==> src/rtl/alu_arbiter.sv <==
`default_nettype none
// ============================================================================
// alu_arbiter : two-requester front end sharing one combinational ALU.
// Define ALU_ARB_ROUND_ROBIN_EN for round-robin ties (default: fixed priority).
// Rev 1.0
// ============================================================================
module alu_arbiter #(
  parameter int XLEN = 64
) (
  input  logic              clk,
  input  logic              rst_n,
  input  logic [1:0]        req_valid,
  output logic [1:0]        req_ready,
  input  logic [2*XLEN-1:0] req_op0,
  input  logic [2*XLEN-1:0] req_op1,
  input  logic [19:0]       req_fn,
  output logic [XLEN-1:0]   alu_op0,
  output logic [XLEN-1:0]   alu_op1,
  output logic [2:0]        alu_func3,
  output logic [6:0]        alu_func7,
  input  logic [XLEN-1:0]   alu_result,
  input  logic              alu_overflow,
  output logic              rsp_valid,
  input  logic              rsp_ready,
  output logic              rsp_id,
  output logic [XLEN-1:0]   rsp_result,
  output logic              rsp_overflow
);

  typedef enum logic [1:0] {
    IDLE = 2'd0,
    EXEC = 2'd1,
    RESP = 2'd2
  } state_t;

  state_t            state;
  state_t            state_nxt;
  logic              grant_id;
  logic              grant_en;
  logic              owner;
  logic [XLEN-1:0]   sel_op0;
  logic [XLEN-1:0]   sel_op1;
  logic [9:0]        sel_fn;

`ifdef ALU_ARB_ROUND_ROBIN_EN
  logic              last_grant;
`endif

  // Tie-break: round-robin against the previous winner, or requester 0 always.
  always_comb begin
    grant_id = 1'b0;
    if (req_valid == 2'b10) begin
      grant_id = 1'b1;
    end else if (req_valid == 2'b11) begin
`ifdef ALU_ARB_ROUND_ROBIN_EN
      grant_id = ~last_grant;
`else
      grant_id = 1'b0;
`endif
    end
  end

  assign sel_op0 = grant_id ? req_op0[2*XLEN-1:XLEN] : req_op0[XLEN-1:0];
  assign sel_op1 = grant_id ? req_op1[2*XLEN-1:XLEN] : req_op1[XLEN-1:0];
  assign sel_fn  = grant_id ? req_fn[19:10]          : req_fn[9:0];

  always_comb begin
    state_nxt = state;
    grant_en  = 1'b0;
    req_ready = 2'b00;
    rsp_valid = 1'b0;
    case (state)
      IDLE: begin
        if (|req_valid) begin
          grant_en  = 1'b1;
          // Gate with rst_n so nothing looks accepted while reset is held.
          req_ready = rst_n ? (grant_id ? 2'b10 : 2'b01) : 2'b00;
          state_nxt = EXEC;
        end
      end
      EXEC: begin
        state_nxt = RESP;
      end
      RESP: begin
        rsp_valid = 1'b1;
        if (rsp_ready) begin
          state_nxt = IDLE;
        end
      end
      default: begin
        state_nxt = IDLE;
      end
    endcase
  end

  always_ff @(posedge clk or negedge rst_n) begin
    if (!rst_n) begin
      state <= IDLE;
    end else begin
      state <= state_nxt;
    end
  end

  always_ff @(posedge clk or negedge rst_n) begin
    if (!rst_n) begin
      alu_op0   <= '0;
      alu_op1   <= '0;
      alu_func3 <= 3'd0;
      alu_func7 <= 7'd0;
      owner     <= 1'b0;
    end else if (grant_en) begin
      alu_op0   <= sel_op0;
      alu_op1   <= sel_op1;
      alu_func3 <= sel_fn[2:0];
      alu_func7 <= sel_fn[9:3];
      owner     <= grant_id;
    end
  end

`ifdef ALU_ARB_ROUND_ROBIN_EN
  // Reset to 1 so requester 0 wins the first tie.
  always_ff @(posedge clk or negedge rst_n) begin
    if (!rst_n) begin
      last_grant <= 1'b1;
    end else if (grant_en) begin
      last_grant <= grant_id;
    end
  end
`endif

  always_ff @(posedge clk or negedge rst_n) begin
    if (!rst_n) begin
      rsp_id       <= 1'b0;
      rsp_result   <= '0;
      rsp_overflow <= 1'b0;
    end else if (state == EXEC) begin
      rsp_id       <= owner;
      rsp_result   <= alu_result;
      rsp_overflow <= alu_overflow;
    end
  end

  a_ready_onehot : assert property (@(posedge clk) disable iff (!rst_n)
    req_ready != 2'b11);

  a_rsp_stable : assert property (@(posedge clk) disable iff (!rst_n)
    (rsp_valid && !rsp_ready) |=> (rsp_valid && $stable(rsp_result) && $stable(rsp_id)));

endmodule
`default_nettype wire

==> config.mk <==
export PLATFORM = ihp-sg13g2
export DESIGN_NAME = alu_arbiter
export DESIGN_NICKNAME = d
export VERILOG_FILES = /design/src/rtl/alu_arbiter.sv
export SDC_FILE = /design/constraint.sdc
export NUM_CORES = 1
export LEC_CHECK = 0
export ABC_AREA = 1
export BUFFER_PORTS_ARGS = -buffer_cell sg13g2_buf_2
export CORE_MARGIN = 22
export CORE_UTILIZATION = 50
export DETAILED_ROUTE_END_ITERATION = 10
export GPL_ROUTABILITY_DRIVEN = 0
export HOLD_SLACK_MARGIN = 0.1
export PLACE_DENSITY = 0.89
export SYNTH_ARGS = -nofsm -noshare
export SYNTH_HDL_FRONTEND = slang
export SYNTH_SLANG_ARGS = --single-unit
==> constraint.sdc <==
create_clock -name clk -period 2.8 [get_ports clk]
set_input_delay 0.84 -clock clk [delete_from_list [all_inputs] [get_ports clk]]
set_output_delay 0.84 -clock clk [all_outputs]
set_load 0.02 [all_outputs]
Word-level counts from Yosys, hierarchy flattened --
Index checks and enable logic that the tools add are counted.
Word-level totals: flip-flop bits (word level) 207, latch bits 0, memory bits (writable) 0, ROM bits 0, logic and storage cells 31, memories kept 0
Cells by class: add/sub/neg operators 0, $mul 0, div/mod/pow operators 0, $lt $le $gt $ge 0, equal/unequal tests 5, shift operators 0, mux-type cells 14, bitwise logic cells 0, reduce and logical (&&, ||, !) cells 3
Operators with widths (count):
- $mux W64 | 2
- $mux W2 | 6
- $mux W10 | 1
- $pmux W2 S3 | 1
- $eq A2 B2 Y1 const B | 2
- $mux W1 | 4
- $ne A2 B2 Y1 const B | 2
- $eq A2 B1 Y1 const B | 1
- $logic_not A2 Y1 | 1
- $reduce_and A2 Y1 | 1
- $reduce_or A2 Y1 | 1

Longest topological paths before layout --
Gate-level depths: netlist of the first run.
depth in word-level cells 6, gate-level depth with buffers 9

Worst setup path before layout of the first run --
No wires, ideal clock.
path type input port to output port, from input port req_valid[1], to output port req_ready[1], arrival time 1.398 ns, required time 1.960 ns, setup slack 0.562 ns, stages 5, buffers on the path 3, cell sequence buf_8 -> nand2_1 -> buf_4 -> buf_2 -> nor3_1
Between the ends: cells in the longest elaborated chain, start to end 6
RTL lines:
- from (decl) | line 12 | input logic [1:0] req_valid,
- $eq A2 B2 Y1 | line 52 | if (req_valid == 2'b10) begin
- $mux W1 | line 52
- $mux W2 (2 in a row) | line 77 | req_ready = rst_n ? (grant_id ? 2'b10 : 2'b01) : 2'b00;
- $mux W2 (*) | line 74 | if (|req_valid) begin
- $mux W2 (*) | line 72 | case (state)
- to (decl) | line 13 | output logic [1:0] req_ready,
Every way passes the cells marked *; elsewhere a longest branch is shown, timed or not.

Final worst setup path of the first run --
from input port rst_n, to output port req_ready[0]
Between the ends: cells in the longest elaborated chain, start to end 3
RTL lines:
- from (decl) | line 11 | input logic rst_n,
- $mux W2 | line 77
- $mux W2 | line 74
- $mux W2 | line 72
No other way between the ends.

==> results_dict.tcl, run 1 <==
set metrics [dict create \
    startpoint_type "primary input" \
    p_leak_nw 1050 \
    wl_per_cell_um 32.1 \
    wirelength_um 59900 \
    drc 0 \
    n_tap_cell 0 \
    dp_cells 1835 \
    grt_use_total_pct 12.9 \
    drv_fanout 0 \
    power.density_nw_per_um2 526 \
    worst_clock_skew_ns 0.00902 \
    final_common_cell "nand2_1" \
    cts_hold_buf 0 \
    rsz0062_at_grt "false" \
    critPathMaxStageDelay_ns 0.19 \
    dr_wl_metal4_um 2720 \
    setup_viol 0 \
    hold_viol 0 \
    relSlewSlack_pct 87.8 \
    slowest_stage "nor3_1" \
    metal3WireLength_um 26900 \
    h-tree-depth 2 \
    syn_inst 1206 \
    cts_buffer_depth 3 \
    start_util_pct 50.8 \
    cts-root-buf "buf_8" \
    path_cells "buf_2 > inv_1 > nor3_1 > buf_2" \
    end_kind "output port" \
    fillCellCount 1833 \
    crit_required_ns 1.96 \
    netlist_area_um2 19800 \
    design_area_um2 25700 \
    drv_slew 0 \
    cts_tree "built" \
    num_io_pins 553 \
    fin_cells 1869 \
    yosysTopAreaCell "dfrbpq_1" \
    critPathLaunch "rst_n" \
    finalSetupTns_ns 0 \
    die_w_um 243 \
    gr-total-overflow 0 \
    hpwl_um 49300 \
    final_cell_mix "nand2_1, buf_2, dfrbpq_1" \
    drive_above_1_share_pct 37.3 \
    yosysWarnings 1 \
    synth_nets 1552 \
    path_buf_inv 3 \
    reg2reg_slack_ns 1.19 \
    rows 52 \
    fmax_mhz 443 \
    status "finished, final reports clean" \
    grt_max_degree 9 \
    r2r-start "state[0]$_DFFE_PN0P_" \
    antenna_found_initial 0 \
    crit_type "in -> out" \
    hold_class "reg -> reg" \
    drv_cap 0 \
    crit_top_cell "buf_2" \
    synth.avg_cell_area_um2 16.5 \
    final.period_utilization_pct 80.6 \
    die_y_um 243 \
    drt_iter0_markers 798 \
    clock-sinks 207 \
    clk_latency_ns 0.30 \
    grt_pass1_wl_um 85900 \
    num_antenna_cells 0 \
    dieArea_um2 59100 \
    period_minus_slack_ns 2.26 \
    cts-resized-gates 0 \
    cp_num_cells 4 \
    yosysSeqAreaShare_pct 51.1 \
    rr_endpoint "alu_op0[56]$_DFFE_PN0P_" \
    vias 10800 \
    tightest_slew_ns 0.305 \
    dr.pass1.iters 5 \
    synth-seq-cells 207 \
    yosysUniqueCellTypes 19 \
    rr_worst_depth 8 \
    irDropWorstVdd_uv 11800 \
    post-cts-setup-buffer-count 0 \
    synthTopCellsByArea "dfrbpq_1, nand2_1, nand3_1" \
    arrival_ns 1.42 \
    cts_inserted_buffers 31 \
    min-delay-start "alu_op0[12]$_DFFE_PN0P_" \
    core_um2 39100 \
    grt_pass1_vias 10900 \
    cp_max_fo 8 \
    ant_nets 0 \
    final_nets 2214 \
    viasPerCell 5.77 \
    drt-metal2-wl_um 30300 \
    path_clk_slew_ns 0.03 \
    synth_top_area_share_pct 51.1 \
    place_area_um2 24300 \
    area.growth.synth_to_final_pct 29.6 \
    port-buffer-count 552 \
    critPathTopFamily "buffers and inverters" \
    setup.worst_path.end "req_ready[0]" \
]
==> power by group <==
group	switching [mW]	internal (mW)
combinational	2.69	1.83
clock	0.852	1.58
sequential	0.581	5.99
total	4.13	9.39
==> area by class of cell <==
cell class                      instances  area (um^2)  share of cell area [%]
Sequential cell                       207        10100                    39.4
Multi-Input combinational cell        907         7930                    30.8
Timing Repair Buffer                  715         6200                    24.1
Clock buffer                           33         1390                    5.40
Inverter                                6         52.6                   0.205
Clock inverter                          1         5.44                  0.0212
==> through the flow <==
stage	total power [mW]	hold slack, ns	setup WS (ns)	utilization, %
6_report	13.5	0.291	0.543	65.8
3_3_place_gp	10.9	0.281	0.563	62.3
2_1_floorplan	9.49	0.282	0.562	-
4_1_cts	13.5	0.292	0.530	65.8
3_5_place_dp	11.0	0.284	0.526	62.3
5_1_grt	14.1	0.302	0.492	65.8
==> logic make-up (layout without fill, tap and decap cells) <==
group | Yosys count | after routing | synth area share, %
muxes | 65 | 65 | 5.94
and+or+nand+nor | 840 | 840 | 33.9
DFF | 207 | 207 | 51.1
AOI/OAI and AO/OA | 2 | 2 | 0.0914
buffers and inverters | 92 | 755 | 8.94
==> routing by layer <==
layer / vias up / part of all wire (%) / GRT usage [%]
Metal5: - / 0.0033 / 0
Metal4: 2 / 4.5 / 0.410
Metal3: 394 / 45 / 20.2
Metal2: 5074 / 51 / 32.4
Metal1: 5307 / - / -
==> synth_stat cells, drive strengths merged <==
library cell and count:
nand2 694, nand2b 1, buf 86, o21ai 2, mux2 65, dfrbpq 207, nand3 139, inv 6
nor3 2, nor2 4
==> worst register-to-register path, stage by stage (launching register included) <==
cell and delay (ns):
dfrbpq_1 0.19, nor2_2 0.12, inv_2 0.08, nor2_2 0.26
buf_1 0.28, buf_1 0.20, buf_1 0.20, nand2_1 0.10
nand2_1 0.06
==> flip-flops by register name (all words and copies together), names as in the netlist <==
name	flops
alu_op0	64
state	2
rsp_result	64
rsp_id	1
alu_op1	64
alu_func7	7
rsp_overflow	1
owner	1
alu_func3	3
==> worst min path at each step <==
stage,slack [ns],depth (start not counted),to
floorplan,0.28,2,rsp_id$_DFFE_PN0P_
global placement,0.28,2,alu_op1[46]$_DFFE_PN0P_
detailed placement,0.28,2,alu_op1[39]$_DFFE_PN0P_
CTS,0.29,2,alu_op1[39]$_DFFE_PN0P_
global route,0.30,2,alu_op1[6]$_DFFE_PN0P_
finish,0.29,2,alu_op0[12]$_DFFE_PN0P_
No activity file was read; power rests on OpenSTA's default activity.
==> run 2, diff against run 1 <==
CORE_UTILIZATION = 49   (was 50)
PLACE_DENSITY = 0.87   (was 0.89)
clock period = 2.15 ns   (was 2.8 ns; I/O delays follow)
==> run 2 against run 1 <==
Net effect:
- via count rose by 0.12%
- global-route usage fell by 0.29 points
- combinational power rose by 32%
- die area rose by 1.7%
- sequential cell count did not move
- clock skew rose by 0.0014 ns
- critical path depth did not move
- clock power rose by 30%
- count of clock-buffer cells in the layout did not move
- first-iteration DRC count fell by 18%
- worst setup slack got worse by 0.24 ns
==> results_dict.tcl, run 2 (same netlist as run 1, synthesis figures left out) <==
set metrics [dict create \
    wl_per_cell_um 31.9 \
    dr.pass1.iters 5 \
    hpwl_um 48500 \
    arrival_ns 1.20 \
    final_nets 2220 \
    cts-root-buf "buf_8" \
    grt_max_degree 9 \
    relSlewSlack_pct 88.2 \
    start_util_pct 49.2 \
    area.growth.synth_to_final_pct 30.2 \
    hold_depth 2 \
    r2r-start "state[1]$_DFFE_PN0P_" \
    dieArea_um2 60100 \
    drv_fanout 0 \
    clock-sinks 207 \
    grt_pass1_wl_um 86300 \
    n_tap_cell 0 \
    seq_power_share_pct 48.4 \
    rr_endpoint "rsp_result[36]$_DFFE_PN0P_" \
    hold_class "reg -> reg" \
    ant_nets 0 \
    drt-metal2-wl_um 30300 \
    hold_end "alu_op0[59]$_DFFE_PN0P_" \
    vias 10800 \
    reg2reg_slack_ns 0.73 \
    final_common_cell "nand2_1" \
    num_io_pins 553 \
    end_kind "output port" \
    die_w_um 245 \
    cp_max_fo 7 \
    drive_above_1_share_pct 37.8 \
    drc 0 \
    viasPerCell 5.75 \
    period_minus_slack_ns 1.85 \
    fmax_mhz 541 \
    cts_hold_buf 0 \
    power.density_nw_per_um2 685 \
    switching_share_pct 30.5 \
    grt_pass1_vias 10800 \
    drv_slew 0 \
    grt_use_total_pct 12.6 \
    cts-resized-gates 0 \
    clk_latency_ns 0.30 \
    drv_cap 0 \
    p_leak_nw 1120 \
    dr_wl_metal4_um 2770 \
    antenna_found_initial 0 \
    clkPwrFrac_pct 17.9 \
    cts_buffer_depth 3 \
    setup_viol 0 \
    status "finished, final reports clean" \
    hold_viol 0 \
    rr_worst_depth 6 \
    top_layer "Metal5" \
    crit_required_ns 1.50 \
    core_um2 40300 \
    drt_iter0_markers 657 \
    reg_top3 "alu_op0 (64), alu_op1 (64), rsp_result (64)" \
    final.period_utilization_pct 86.0 \
    wirelength_um 59800 \
    die_y_um 245 \
    port-buffer-count 552 \
    rsz0062_at_grt "false" \
    gr-total-overflow 0 \
    post-cts-setup-buffer-count 0 \
    fin_cells 1875 \
    min-delay-start "alu_op0[59]$_DFFE_PN0P_" \
    irDropWorstVdd_uv 17400 \
    crit_type "in -> out" \
    metal3WireLength_um 26700 \
    num_antenna_cells 0 \
    h-tree-depth 2 \
    dp_cells 1841 \
    pwr-share-comb_pct 33.7 \
    cts_tree "built" \
    internal_power_mw 12.3 \
    tightest_slew_ns 0.296 \
    cts_inserted_buffers 31 \
    finalSetupTns_ns 0 \
    worst_clock_skew_ns 0.0105 \
    path_clk_slew_ns 0.03 \
    startpoint_type "primary input" \
    switching_power_mw 5.38 \
    final_cell_mix "nand2_1, buf_2, dfrbpq_1" \
    rows 53 \
]
[run 2: power by group through the flow]
stage,combinational [mW],sequential [mW],clock (mW)
final,5.95,8.56,3.16
after global routing,6.37,8.70,3.30
after detailed placement,5.86,8.56,0
after CTS,5.96,8.56,3.17
after global placement,5.73,8.47,0
after floorplan,2.92,9.44,0
[run 2: worst max-delay path, cell delays in order]
cell and delay, ns:
buf_2 0.10, nand2_1 0.17, nor3_1 0.15, buf_2 0.14
[run 2: metal layers]
| metal | vias to the layer above | GRT usage [%] |
|---|---|---|
| Metal1 | 5331 | - |
| Metal2 | 5048 | 31.3 |
| Metal3 | 403 | 19.9 |
| Metal5 | - | 0 |
| Metal4 | 8 | 0.574 |
[run 2: area by class of cell]
cell class	instances	area (um^2)
multi-input cells	907	7930
clock inverters	1	5.44
inverters	6	52.6
fillers	1945	14500
clock buffers	33	1390
repair buffers	721	6310
flip-flops and latches	207	10100
[run 2: worst max path at each step]
stage                       from                 endpoint  slack (ns)  cells past startpoint
floorplan           req_valid[1]             req_ready[1]        0.30                      5
global placement    req_valid[1]             req_ready[1]        0.29                      4
detailed placement  req_valid[1]  alu_op1[31]$_DFFE_PN0P_        0.26                      8
CTS                 req_valid[1]             req_ready[1]        0.26                      4
global route        req_valid[1]             req_ready[1]        0.23                      4
finish              req_valid[1]             req_ready[1]        0.30                      4
[run 2: stage by stage]
step	cell area (um^2)	hold WS [ns]	worst slack [ns]	power [mW]	util [%]
finish	25800	0.289	0.301	17.7	64.1
floorplan	19800	0.282	0.302	12.4	-
CTS	25800	0.292	0.264	17.7	64.1
global route	25800	0.301	0.231	18.4	64.1
global placement	24400	0.279	0.288	14.2	60.6
detailed placement	24400	0.284	0.262	14.4	60.6
